File: src/rtl/pipe_stage_reg.sv
// Generic valid/ready pipeline stage register with flush-to-bubble and an
// optional two-entry skid buffer that registers ready_o.
module pipe_stage_reg #(
    parameter int              WIDTH  = 32,
    parameter logic [WIDTH-1:0] BUBBLE = '0,
    parameter bit              SKID   = 1'b1
) (
    input  logic             clk,
    input  logic             rst,
    input  logic             flush_i,
    input  logic             valid_i,
    output logic             ready_o,
    input  logic [WIDTH-1:0] data_i,
    output logic             valid_o,
    input  logic             ready_i,
    output logic [WIDTH-1:0] data_o,
    output logic [1:0]       count_o
);

    typedef enum logic [1:0] {
        EMPTY = 2'd0,
        ONE   = 2'd1,
        FULL  = 2'd2
    } state_t;

    if (SKID) begin : g_skid
        state_t           state_q, state_d;
        logic [WIDTH-1:0] main_q, main_d;
        logic [WIDTH-1:0] skid_q, skid_d;
        logic             ready_q, ready_d;
        logic             in_xfer, out_xfer;

        assign in_xfer  = valid_i & ready_q;
        assign out_xfer = (state_q != EMPTY) & ready_i;

        always_comb begin
            state_d = state_q;
            main_d  = main_q;
            skid_d  = skid_q;
            if (flush_i) begin
                state_d = EMPTY;
                main_d  = BUBBLE;
            end else begin
                case (state_q)
                    EMPTY: begin
                        if (in_xfer) begin
                            main_d  = data_i;
                            state_d = ONE;
                        end
                    end
                    ONE: begin
                        if (in_xfer && !out_xfer) begin
                            skid_d  = data_i;
                            state_d = FULL;
                        end else if (in_xfer && out_xfer) begin
                            main_d  = data_i;
                        end else if (out_xfer) begin
                            main_d  = BUBBLE;
                            state_d = EMPTY;
                        end
                    end
                    FULL: begin
                        if (out_xfer) begin
                            main_d  = skid_q;
                            state_d = ONE;
                        end
                    end
                    default: begin
                        state_d = EMPTY;
                        main_d  = BUBBLE;
                    end
                endcase
            end
            // ready_o is registered: it tracks whether the skid entry will be free next cycle
            ready_d = (state_d != FULL);
        end

        always_ff @(posedge clk) begin
            if (rst) begin
                state_q <= EMPTY;
                main_q  <= BUBBLE;
                skid_q  <= BUBBLE;
                ready_q <= 1'b1;
            end else begin
                state_q <= state_d;
                main_q  <= main_d;
                skid_q  <= skid_d;
                ready_q <= ready_d;
            end
        end

        assign valid_o = (state_q != EMPTY);
        assign data_o  = main_q;
        assign ready_o = ready_q;
        assign count_o = state_q;
    end else begin : g_single
        logic             valid_q, valid_d;
        logic [WIDTH-1:0] main_q, main_d;
        logic             ready_c;

        assign ready_c = ready_i | ~valid_q;

        always_comb begin
            valid_d = valid_q;
            main_d  = main_q;
            if (flush_i) begin
                valid_d = 1'b0;
                main_d  = BUBBLE;
            end else if (ready_c) begin
                valid_d = valid_i;
                main_d  = valid_i ? data_i : BUBBLE;
            end
        end

        always_ff @(posedge clk) begin
            if (rst) begin
                valid_q <= 1'b0;
                main_q  <= BUBBLE;
            end else begin
                valid_q <= valid_d;
                main_q  <= main_d;
            end
        end

        assign valid_o = valid_q;
        assign data_o  = main_q;
        assign ready_o = ready_c;
        assign count_o = {1'b0, valid_q};
    end

endmodule

File: config.mk
export PLATFORM = asap7
export DESIGN_NAME = pipe_stage_reg
export DESIGN_NICKNAME = d
export VERILOG_FILES = /design/src/rtl/pipe_stage_reg.sv
export SDC_FILE = /design/constraint.sdc
export NUM_CORES = 1
export LEC_CHECK = 0
export ABC_AREA = 1
export BUFFER_PORTS_ARGS = -buffer_cell BUFx2_ASAP7_75t_R
export CORE_UTILIZATION = 32
export CORNER = TC
export CTS_BUF_LIST = BUFx4_ASAP7_75t_R BUFx8_ASAP7_75t_R BUFx16f_ASAP7_75t_R
export DETAILED_ROUTE_END_ITERATION = 12
export PLACE_DENSITY_LB_ADDON = 0.25
export SYNTH_ARGS = -nofsm -noshare
export SYNTH_HDL_FRONTEND = slang
export SYNTH_SLANG_ARGS = --single-unit
File: constraint.sdc
# times in ps, capacitances in fF
create_clock -name clk -period 395 [get_ports clk]
set_clock_uncertainty 10 [all_clocks]
set_input_delay 39.5 -clock clk [delete_from_list [all_inputs] [get_ports clk]]
set_output_delay 39.5 -clock clk [all_outputs]
set_load 0.5 [all_outputs]
=== Yosys cells after proc, flatten, opt, wreduce, memory -nomap -nowiden ===
Cells that the tools add are included.
Widths: inputs -> output; s select.

* Register bits after elaboration: 67
* Bits in latches: 0
* Bits in writable memories: 0
* ROM bits: 0
* Bits of input ports: 37
* Output and inout bits: 36
* Word-level logic and storage cells: 35
* Memories kept: 0

* Add/sub/neg operators: 0
* Multipliers: 0
* Div/mod/pow operators: 0
* Magnitude comparators: 0
* Eq/ne operators: 7
* Shift operators: 0
* Muxes and demuxes: 13
* Bitwise logic cells: 3
* Reductions and logical operators: 8

{| class="wikitable"
|+ Operators by type and width
! kind !! count
|-
| $mux 32 || 5
|-
| $pmux 32 s3 || 1
|-
| $mux 2 || 6
|-
| $ne 2x2->1 const B || 4
|-
| $pmux 2 s3 || 1
|-
| $reduce_and 4->1 || 1
|-
| $ne 3x3->1 const B || 1
|-
| $reduce_and 3->1 || 1
|-
| $and 1x1->1 || 2
|-
| $eq 2x1->1 const B || 1
|-
| $eq 2x2->1 const B || 1
|-
| $logic_and 1x1->1 || 2
|-
| $logic_not 2->1 || 1
|-
| $reduce_bool 2->1 || 1
|-
| $reduce_or 2->1 || 1
|-
| $logic_not 1->1 || 1
|-
| $not 1->1 || 1
|}

=== Longest topological paths before layout ===
Gate-level depths: netlist (run 1).

* Word-level depth: 8
* Depth in mapped cells: 9
* Mapped depth without buffers: 7

=== Worst setup path after synthesis (run 1) ===
No wires, ideal clock.

* Path type: flip-flop to flip-flop
* From: reg g_skid.state_q[1] (netlist: count_o[1])
* To: reg g_skid.main_q[10] (netlist: data_o[10])
* Setup time: 21.5 ps
* Arrival: 216.8 ps
* Required time: 363.5 ps
* Slack: 146.8 ps
* Cell stages (with the launch flop): 10
* Path buffers: 4
* Clock period less this slack: 248.2 ps
* Cell sequence: DFFHQNx1 -> BUFx6f -> NAND2x2 -> AND2x4 -> BUFx12f -> AOI211x1 -> BUFx6f -> BUFx12f -> OAI21x1 -> AOI21x1

* Word-level cells in the longest chain between the ends: 6
* Elaborated cells on any way between the ends: 16
* Classes of those cells: eq/ne (6); mux (3); bitwise (1); reduce/logical (6)

{| class="wikitable"
|+ RTL lines
! what !! line !! RTL
|-
| start: declaration || 27 || <nowiki>state_t state_q, state_d;</nowiki>
|-
| start signal: assignment || 85 || <nowiki>state_q <= state_d;</nowiki>
|-
| $reduce_bool 2->1 (*) || n/a ||
|-
| named net valid_o || 14 || <nowiki>output logic valid_o,</nowiki>
|-
| $and 1x1->1 (*) || 34 || <nowiki>assign out_xfer = (state_q != EMPTY) & ready_i;</nowiki>
|-
| $logic_and 1x1->1 or $logic_not 1->1 (tied branches) || 55, 52 ||
|-
| $mux 32 or $logic_and 1x1->1 (tied branches) || 55, 52 ||
|-
| $mux 32 or $ne 2x2->1 (tied branches) || n/a ||
|-
| $pmux 32 s3 or $reduce_and 4->1 (tied branches) || n/a ||
|-
| end signal: assignment || 86 || <nowiki>main_q <= main_d;</nowiki>
|-
| end: declaration || 28 || <nowiki>logic [WIDTH-1:0] main_q, main_d;</nowiki>
|}

The timed path passes the listed nets; every way through them passes the cells marked *. The select of a mux whose other input is x is not followed.
A chain may end at the register's enable or synchronous reset.

=== Final worst setup path (run 1) ===
* From: reg g_skid.state_q[1] (netlist: count_o[1])
* To: reg g_skid.main_q[5] (netlist: data_o[5])

* Word-level cells in the longest chain between the ends: 6
* Elaborated cells on any way between the ends: 16
* Classes of those cells: eq/ne (6); mux (3); bitwise (1); reduce/logical (6)

{| class="wikitable"
|+ RTL lines
! what !! line
|-
| $reduce_bool 2->1 || 34
|-
| $and 1x1->1 || 34
|-
| $logic_and 1x1->1 or $logic_not 1->1 (tied branches) || 55, 52
|-
| $mux 32 or $logic_and 1x1->1 (tied branches) || 55, 52
|-
| $mux 32 or $ne 2x2->1 (tied branches) || n/a
|-
| $pmux 32 s3 or $reduce_and 4->1 (tied branches) || n/a
|}

Parallel ways exist; a longest one is shown, timed or not. The select of a mux whose other input is x is not followed.

==> results of run 1 <==
metrics by stage:
step / utilization (%) / std cells / total power [W] / setup WS [ps] / hold WS [ps]
6_report: 37.0 / 634 / 0.000442 / 80.6 / 3.34
5_1_grt: 37.0 / 634 / 0.000456 / 65.2 / 0.194
4_1_cts: 37.0 / 634 / 0.000445 / 77.7 / 1.05
3_5_place_dp: 35.7 / 611 / 0.000292 / 75.6 / 56.3
3_3_place_gp: 35.7 / 611 / 0.000292 / 81.3 / 55.8
2_1_floorplan: - / 465 / 0.000277 / 147 / 45.0
layer usage:
layer  vias up  track usage, %  wire [microns]
M7           -               0               0
M6           0               0               0
M5           0            2.62              49
M4          46            2.12              99
M3         181            13.4             585
M2        2219            15.6             533
M1        1642               -               -
power by group:
| group | switching [W] | leakage, nW | internal [W] | total (W) |
|---|---|---|---|---|
| logic | 0.0000459 | 35.7 | 0.0000290 | 0.0000750 |
| clock network | 0.0000758 | 2.39 | 0.0000818 | 0.000158 |
| registers | 0.00000271 | 14.8 | 0.000206 | 0.000209 |
worst max-delay path by stage:
stage / start / end / slack [ps]
after detailed placement: count_o[1] / data_o[2] / 76
after CTS: count_o[1] / data_o[5] / 78
after global placement: count_o[1] / data_o[1] / 81
final: count_o[1] / data_o[5] / 81
after floorplan: count_o[1] / data_o[10] / 147
after global routing: count_o[1] / data_o[5] / 65
worst max-delay path: cells and delay by family (launching register included):
| kind | cells | cell delay [ps] |
|---|---|---|
| buffers and inverters | 2 | 93 |
| AOI/OAI and AO/OA | 1 | 26 |
| DFF | 1 | 70 |
| and+or+nand+nor | 4 | 97 |
final cells by class:
class                   count  area, sq um
well taps                  98         2.86
inverters                  74         3.25
fillers                   935          111
repair buffers             95         7.39
flip-flops and latches     67         19.6
clock inverters             3        0.204
multi-input cells         284         30.1
clock buffers              13         1.69
cells in the final DEF (no fill, tap or decap):
cell and n:
OR4x1_ASAP7_75t_R 1, AO21x1_ASAP7_75t_R 57, NAND2x1_ASAP7_75t_R 2, NOR3x1_ASAP7_75t_R 24, INVx2_ASAP7_75t_R 2, DFFHQNx2_ASAP7_75t_R 1, NOR2x1_ASAP7_75t_R 47, BUFx8_ASAP7_75t_R 2
BUFx4_ASAP7_75t_R 10, NAND3x1_ASAP7_75t_R 8, BUFx2_ASAP7_75t_R 79, OAI21x1_ASAP7_75t_R 33, INVx1_ASAP7_75t_R 73, INVx3_ASAP7_75t_R 2, AND2x4_ASAP7_75t_R 2, BUFx6f_ASAP7_75t_R 4
DFFHQNx1_ASAP7_75t_R 66, AND2x2_ASAP7_75t_R 8, OR3x1_ASAP7_75t_R 40, AOI211x1_ASAP7_75t_R 1, AND3x1_ASAP7_75t_R 2, OA211x2_ASAP7_75t_R 1, NAND2x2_ASAP7_75t_R 2, BUFx16f_ASAP7_75t_R 1
AOI21x1_ASAP7_75t_R 56, BUFx3_ASAP7_75t_R 12
registers in the layout (all words and copies together), names as in the netlist:
| name | flops |
|---|---|
| data_o | 32 |
| g_skid.skid_q | 32 |
| count_o | 2 |
| ready_o | 1 |
timing repair:
item	4_1_cts	5_1_grt
hold endpoints to repair	7	0
setup endpoints to repair	0	0
hold buffers	7	0
cells by family after synthesis:
logic type             Yosys count  share of synthesized area (%)
DFF                             67                           34.4
AOI/OAI and AO/OA              148                           27.6
and+or+nand+nor                136                           25.5
buffers and inverters          114                           12.5
==> flow_summary.ini, run 1 <==
[power]
leakage_power_nw = 52.9
vdd_ir_drop_max_uv = 1320
power_per_cell_area_mw_per_mm2 = 6780

[grt]
grt_pass1_vias = 4108
first_pass_grt_wire_length_microns = 2030
grt.total_usage_pct = 6.91
global_route.overflow_total = 0
grt_max_degree = 33

[routing]
routed_wire_length_per_instance_microns = 2.00
drt.antenna.violating_nets = 0
drt-total-wl_microns = 1270
drt_iter0_drc = 81
drt-vias-per-instance = 6.45
drc_errors = 0
detail_route.first_pass.iterations = 3
via_count = 4088

[placement]
hpwl_microns = 873
place.port_buffers = 72
place_congestion = 0.514
dpl-instance-area_sq_um = 62.7

[setup_path]
crit_chain = BUFx3 -> OAI21x1 -> BUFx3 -> NOR2x1 -> AND2x2 -> NOR2x1 -> NOR2x1
startpoint_class_of_the_critical_path = flip-flop
worst-path-max-fanout = 25
r2r-end = data_o[5]
startpoint_of_the_lowest_slack_register_to_register_path = count_o[1]
reg2reg_depth = 7
critical_path_required_ps = 437
arrival_ps = 356
cpPeakStageDelay_ps = 70
setup.worst_path.class = flip-flop to flip-flop
cp_common_cell = NOR2x1_ASAP7_75t_R
slowest_stage = DFFHQNx2_ASAP7_75t_R
setup.reg_to_reg.worst_slack_ps = 81
worst_setup_path_end_kind = flip-flop

[synthesis]
synth-seq-area-share_pct = 34.4
synth_cell_area_sq_um = 56.8
synth_most_common_cell = INVx1_ASAP7_75t_R
synthesis.instances = 465
synth-async-reset-ratio_pct = 0
ys.flop_type = DFFHQNx1_ASAP7_75t_R
post_synth_main_area_contributors = DFFHQNx1_ASAP7_75t_R (34%), AOI21x1_ASAP7_75t_R (12%), AO21x1_ASAP7_75t_R (8.8%), NOR2x1_ASAP7_75t_R (7.2%), NOR3x1_ASAP7_75t_R (6.8%)
synth.distinct_cells = 23
yosysTopAreaCellShare_pct = 34.4
post_synth.cell_area_avg_sq_um = 0.122
syn-num-nets = 502
yosys_warnings = 1
synth.cells.most_frequent = INVx1_ASAP7_75t_R (73), DFFHQNx1_ASAP7_75t_R (67), AO21x1_ASAP7_75t_R (57)
synth.ff_latch_count = 67
biggest_area_consumer_among_synthesized_cells = DFFHQNx1_ASAP7_75t_R

[floorplan]
core_area_sq_um = 176
design.portCount = 73
dieHeight_microns = 15.3
initial_core_util_pct = 32.3
design.die.area_sq_um = 235
die_x_microns = 15.3
std_cell_rows = 49

[clocking]
clockBufferDepth = 2
cts.root.buffer_cell = BUFx4_ASAP7_75t_R
clk_transition_reported_paths_ps = 22
worstSkewPairLatency_ps = 62
cts_setup_buffers = 0
clkSinkCount = 67
numCtsBuffers = 9
deepest_level_of_the_cts_h_tree = 3
postCtsResizedCells = 0
tritoncts_clock_tree = built

[timing]
worstMarginPinSlew_ps = 238
period_needed_ps = 314
grt_setup_unrepaired = no
finalSetupTns_ps = 0
finalSetupViolations = 0
max_freq_mhz = 3180
hold_viol_final = 0
period_utilisation_layout_pct = 79.6
worst_slew_margin_rel_pct = 25.5
finalMaxSlewViolations = 0

[min_path]
hold_wc_startpoint = data_i[1]
hold_path_depth = 4
hp-class = input port to flip-flop
holdPathEnd = g_skid.skid_q[1]

[layout]
area_growth_syn_to_layout_pct = 14.6
nNetsFinal = 568
final_cell_area_sq_um = 65.1
n_diodes = 0
layout_cell_share_with_drive_strength_beyond_1_pct = 23.5

[outcome]
status = finished, final reports clean

[run]
drv_cap = 0
Note: power is estimated with default switching activity, not from simulation.
==> inputs of run 2 (changes only) <==
--- a/config.mk
+++ b/config.mk
@@ -5,7 +5,7 @@
 export SDC_FILE = /design/constraint.sdc
 export NUM_CORES = 1
 export LEC_CHECK = 0
-export ABC_AREA = 1
+export ABC_AREA = 0
 export BUFFER_PORTS_ARGS = -buffer_cell BUFx2_ASAP7_75t_R
 export CORE_UTILIZATION = 32
 export CORNER = TC
==> constraint.sdc (replaced) <==
# times in ps, capacitances in fF
create_clock -name clk -period 280 [get_ports clk]
set_clock_uncertainty 10 [all_clocks]
set_input_delay 28 -clock clk [delete_from_list [all_inputs] [get_ports clk]]
set_output_delay 28 -clock clk [all_outputs]
set_load 0.5 [all_outputs]
==> flow_summary.ini, run 2 <==
[setup_path]
crit_path_start = count_o[1]
startpoint_class_of_the_critical_path = flip-flop
critical_path_required_ps = 321
arrival_ps = 317
worst_setup_path_end_kind = flip-flop
worst-path-max-fanout = 25
setup.worst_path.class = flip-flop to flip-flop
startpoint_of_the_lowest_slack_register_to_register_path = count_o[1]

[timing]
hold_viol_final = 0
worst_slew_margin_rel_pct = 65.0
worstMarginPinSlew_ps = 112
max_freq_mhz = 3620
period_utilisation_layout_pct = 98.6
grt_setup_unrepaired = no
fin_worst_hold_slack_ps = 3.89
finalSetupViolations = 0
finalMaxSlewViolations = 0
period_needed_ps = 276
finalSetupTns_ps = 0

[clocking]
cts_setup_buffers = 0
cts.root.buffer_cell = BUFx4_ASAP7_75t_R
deepest_level_of_the_cts_h_tree = 3
tritoncts_clock_tree = built
clockBufferDepth = 2
clkSinkCount = 67
numCtsBuffers = 9
clk_transition_reported_paths_ps = 23
worstSkewPairLatency_ps = 63

[synthesis]
ys.flop_type = DFFHQNx1_ASAP7_75t_R
synthesis.instances = 339
synth.distinct_cells = 25
synth-async-reset-ratio_pct = 0
yosysTopAreaCellShare_pct = 42.1
syn-num-nets = 376
post_synth_main_area_contributors = DFFHQNx1_ASAP7_75t_R (42%), NAND2x1_ASAP7_75t_R (12%), OA211x2_ASAP7_75t_R (10%), OAI22x1_ASAP7_75t_R (7.5%), OA21x2_ASAP7_75t_R (6.4%)
biggest_area_consumer_among_synthesized_cells = DFFHQNx1_ASAP7_75t_R
synth.cells.most_frequent = DFFHQNx1_ASAP7_75t_R (67), NAND2x1_ASAP7_75t_R (66), OA211x2_ASAP7_75t_R (41)
synth_most_common_cell = DFFHQNx1_ASAP7_75t_R
synth-seq-area-share_pct = 42.1
synth_cell_area_sq_um = 46.5
post_synth.cell_area_avg_sq_um = 0.137
synth.ff_latch_count = 67
yosys_warnings = 1

[floorplan]
dieHeight_microns = 14.0
die_x_microns = 14.0
std_cell_rows = 44
design.die.area_sq_um = 197
initial_core_util_pct = 32.6
core_area_sq_um = 142
design.portCount = 73

[layout]
fill_cells = 738
nNetsFinal = 492
area_growth_syn_to_layout_pct = 25.3
layout_commonest_cell = BUFx2_ASAP7_75t_R
layout_cell_share_with_drive_strength_beyond_1_pct = 54.1
layout.cells.most_common_list = BUFx2_ASAP7_75t_R (120), NAND2x1_ASAP7_75t_R (66), DFFHQNx1_ASAP7_75t_R (66)
n_diodes = 0

[grt]
m3_layer_usage_reported_by_global_route_pct = 10.8
global_route.usage.m2_pct = 13.2
first_pass_grt_wire_length_microns = 1500
gr-max-usage-layer = M2
grt_max_degree = 54
grt.total_usage_pct = 6.03
grt_use_m4_pct = 2.97
global_route.overflow_total = 0
grt_pass1_vias = 3306

[placement]
place.port_buffers = 72
hpwl_microns = 635
place_congestion = 0.528

[min_path]
hold_wc_startpoint = data_i[28]
hp-class = input port to flip-flop

[routing]
drt.antenna.violating_nets = 0
detail_route.first_pass.iterations = 3
drt_iter0_drc = 85
routed_wire_length_per_instance_microns = 1.70
drc_errors = 0
via_count = 3334
drt-total-wl_microns = 930
drt-vias-per-instance = 6.08

[outcome]
status = finished, final reports clean

[power]
power_report.internal_total_w = 0.000461
switching_power_w = 0.000155
power_per_cell_area_mw_per_mm2 = 10600
p_sw_share_pct = 25.2
power.share.sequential_pct = 48.5
clkPwrFrac_pct = 35.7
vdd_ir_drop_max_uv = 2310
leakage_power_nw = 53.4
p_comb_share_pct = 15.8

[run]
drv_cap = 0
==> run 2: metal layers <==
metal | routed length [microns] | share of wire [%]
M2 | 391 | 42
M3 | 413 | 44
M4 | 84 | 9.0
M5 | 41 | 4.4
M6 | 0 | 0
M7 | 0 | 0
==> run 2: critical path, cell delays in order, from the launching register on <==
cell and delay [ps]:
DFFHQNx2_ASAP7_75t_R 75, INVx6_ASAP7_75t_R 13, OR4x1_ASAP7_75t_R 36, OR3x1_ASAP7_75t_R 43
BUFx6f_ASAP7_75t_R 34, NAND2x1_ASAP7_75t_R 17, OA211x2_ASAP7_75t_R 28
==> run 2: repair_timing <==
| action | CTS | global route |
|---|---|---|
| endpoints found under the setup margin | 1 | 0 |
| hold buffers | 37 | 11 |
| resized for setup | 2 | 0 |
| endpoints found under the hold margin | 33 | 11 |
==> run 2: metrics by stage <==
step	area [sq um]	worst slack, ps	power, W	instances	util, %
2_1_floorplan	46.5	15.0	0.000374	339	-
3_3_place_gp	52.8	10.6	0.000397	484	37.0
3_5_place_dp	52.8	8.64	0.000398	484	37.0
4_1_cts	57.4	6.21	0.000618	537	40.3
5_1_grt	58.2	1.26	0.000635	548	40.9
6_report	58.2	3.94	0.000616	548	40.9
==> run 2: final timing paths <==
kind                            end  cells after the start  slack, ps
setup / recovery  g_skid.skid_q[12]                      6          4
hold / removal    g_skid.skid_q[28]                      3          4
setup reg to reg  g_skid.skid_q[12]                      6          4
hold reg to reg          data_o[17]                      2         59
==> run 2: area by class of cell <==
cell class	count	area, sq um	area share [%]
Clock buffer	13	1.69	2.91
Clock inverter	3	0.204	0.351
Inverter	38	1.76	3.03
Multi-Input combinational cell	207	22.1	38.0
Sequential cell	67	19.6	33.6
Tap cell	88	2.57	4.41
Timing Repair Buffer	132	10.3	17.7
==> run 2: power groups by stage <==
stage                     sequential [W]  combinational (W)  clock, W
after floorplan                 0.000310          0.0000645         0
after global placement          0.000311          0.0000865         0
after detailed placement        0.000311          0.0000869         0
after CTS                       0.000299          0.0000956  0.000224
after global routing            0.000299           0.000103  0.000233
final                           0.000299          0.0000973  0.000220
==> run 2: kinds of logic after synthesis <==
group | count (synthesis) | synth area share (%)
AOI/OAI and AO/OA | 106 | 27.5
DFF | 67 | 42.1
and+or+nand+nor | 101 | 20.1
buffers and inverters | 65 | 10.4
==> inputs of run 3 (changes only) <==
--- a/config.mk
+++ b/config.mk
@@ -7,7 +7,7 @@
 export LEC_CHECK = 0
 export ABC_AREA = 0
 export BUFFER_PORTS_ARGS = -buffer_cell BUFx2_ASAP7_75t_R
-export CORE_UTILIZATION = 32
+export CORE_UTILIZATION = 41
 export CORNER = TC
 export CTS_BUF_LIST = BUFx4_ASAP7_75t_R BUFx8_ASAP7_75t_R BUFx16f_ASAP7_75t_R
 export DETAILED_ROUTE_END_ITERATION = 12
==> flow_summary.ini, run 3 (synthesized netlist as in run 2, its figures left out) <==
[layout]
fill_cells = 583
layout_commonest_cell = BUFx2_ASAP7_75t_R
layout_cell_share_with_drive_strength_beyond_1_pct = 53.2
final_cell_count_no_fill = 529
n_diodes = 0
nNetsFinal = 483
post-route-util_pct = 51.4
area_growth_syn_to_layout_pct = 23.3
layout.cells.most_common_list = BUFx2_ASAP7_75t_R (114), NAND2x1_ASAP7_75t_R (66), DFFHQNx1_ASAP7_75t_R (66)

[timing]
worstMarginPinSlew_ps = 102
max_freq_mhz = 3570
period_utilisation_layout_pct = 99.9
finalSetupViolations = 0
finalSetupTns_ps = 0
fin_worst_hold_slack_ps = 3.32
grt_setup_unrepaired = no
finalMaxSlewViolations = 0
worst_slew_margin_rel_pct = 68.1
period_needed_ps = 280
hold_viol_final = 0

[placement]
place_congestion = 0.513
placedCellCount = 471
place.port_buffers = 72
hpwl_microns = 592

[clocking]
clk_transition_reported_paths_ps = 24
numCtsBuffers = 9
clockBufferDepth = 2
worstSkewPairLatency_ps = 63
deepest_level_of_the_cts_h_tree = 3
tritoncts_clock_tree = built
clkSinkCount = 67
cts_setup_buffers = 0
cts.root.buffer_cell = BUFx4_ASAP7_75t_R

[setup_path]
critical_path_required_ps = 320
setup.worst_path.class = flip-flop to flip-flop
startpoint_of_the_lowest_slack_register_to_register_path = count_o[1]
reg2reg_depth = 6
setup.reg_to_reg.worst_slack_ps = 0.3
arrival_ps = 320
r2r-end = g_skid.skid_q[10]
worst-path-max-fanout = 34
startpoint_class_of_the_critical_path = flip-flop
worst_setup_path_end_kind = flip-flop

[min_path]
hp-class = input port to flip-flop
hold_wc_startpoint = data_i[6]
hold_path_depth = 3
holdPathEnd = g_skid.skid_q[6]

[routing]
drt-total-wl_microns = 883
drc_errors = 0
via_count = 3292
drt.antenna.violating_nets = 0
drt_iter0_drc = 61
detail_route.first_pass.iterations = 4
routed_wire_length_per_instance_microns = 1.67
drt-vias-per-instance = 6.22

[power]
power.share.sequential_pct = 48.6
p_sw_share_pct = 25.9
power_report.internal_total_w = 0.000456
clkPwrFrac_pct = 36.1
leakage_power_nw = 52.8
switching_power_w = 0.000159
power_per_cell_area_mw_per_mm2 = 10700
vdd_ir_drop_max_uv = 4590
p_comb_share_pct = 15.3

[grt]
first_pass_grt_wire_length_microns = 1450
global_route.overflow_total = 0
grt.total_usage_pct = 6.84
grt_pass1_vias = 3206
grt_max_degree = 54

[run]
drv_cap = 0

[floorplan]
core_area_sq_um = 111
initial_core_util_pct = 41.7
dieHeight_microns = 12.6
std_cell_rows = 39
die_x_microns = 12.6
design.portCount = 73
design.die.area_sq_um = 160

[outcome]
status = finished, final reports clean
[run 3: critical path, stage by stage, from the launching register on]
cell and delay (ps):
DFFHQNx2_ASAP7_75t_R 75, INVx6_ASAP7_75t_R 13, OR4x1_ASAP7_75t_R 36, OR3x1_ASAP7_75t_R 38, BUFx10_ASAP7_75t_R 35, NAND2x1_ASAP7_75t_R 18
OA211x2_ASAP7_75t_R 28
[run 3: power groups by stage]
stage,logic (W),registers [W],clock network (W)
floorplan,0.0000645,0.000310,0
global placement,0.0000845,0.000311,0
detailed placement,0.0000852,0.000311,0
CTS,0.0000936,0.000299,0.000225
global route,0.0000996,0.000300,0.000233
finish,0.0000943,0.000299,0.000222
[run 3: area by class of cell]
cell class	instances	area, sq um	share of cell area (%)
multi-input combinational	207	22.1	38.6
sequential	67	19.6	34.1
timing repair buffer	123	9.68	16.9
tap	78	2.27	3.97
inverter	38	1.76	3.08
clock buffer	11	1.56	2.72
clock inverter	5	0.350	0.611
[run 3: metal layers]
| layer | vias to the layer above | track usage (%) | wire, microns |
|---|---|---|---|
| M1 | 1358 | - | - |
| M2 | 1744 | 15.6 | 382 |
| M3 | 146 | 12.6 | 395 |
| M4 | 44 | 3.18 | 69 |
| M5 | 0 | 2.45 | 35 |
| M6 | 0 | 0 | 0 |
| M7 | - | 0 | 0 |
[run 3: worst max-delay path by stage]
| stage | from | to | cells past startpoint |
|---|---|---|---|
| 2_1_floorplan | count_o[1] | data_o[15] | 6 |
| 3_3_place_gp | count_o[1] | data_o[27] | 5 |
| 3_5_place_dp | count_o[1] | data_o[28] | 5 |
| 4_1_cts | count_o[1] | valid_o | 3 |
| 5_1_grt | count_o[1] | g_skid.skid_q[18] | 6 |
| 6_report | count_o[1] | g_skid.skid_q[10] | 6 |
[run 3: timing repair]
item | CTS | global route
setup endpoints to repair | 0 | 30
hold buffers | 36 | 6
hold endpoints to repair | 33 | 6
resized for setup | 0 | 5
[run 3: metrics by stage]
| stage | setup WS [ps] | total power [W] | area, sq um |
|---|---|---|---|
| 3_5_place_dp | 5.33 | 0.000396 | 52.1 |
| 6_report | 0.252 | 0.000615 | 57.3 |
| 3_3_place_gp | 9.52 | 0.000396 | 52.1 |
| 5_1_grt | 0.272 | 0.000632 | 57.3 |
| 2_1_floorplan | 15.0 | 0.000374 | 46.5 |
| 4_1_cts | 2.73 | 0.000617 | 56.7 |
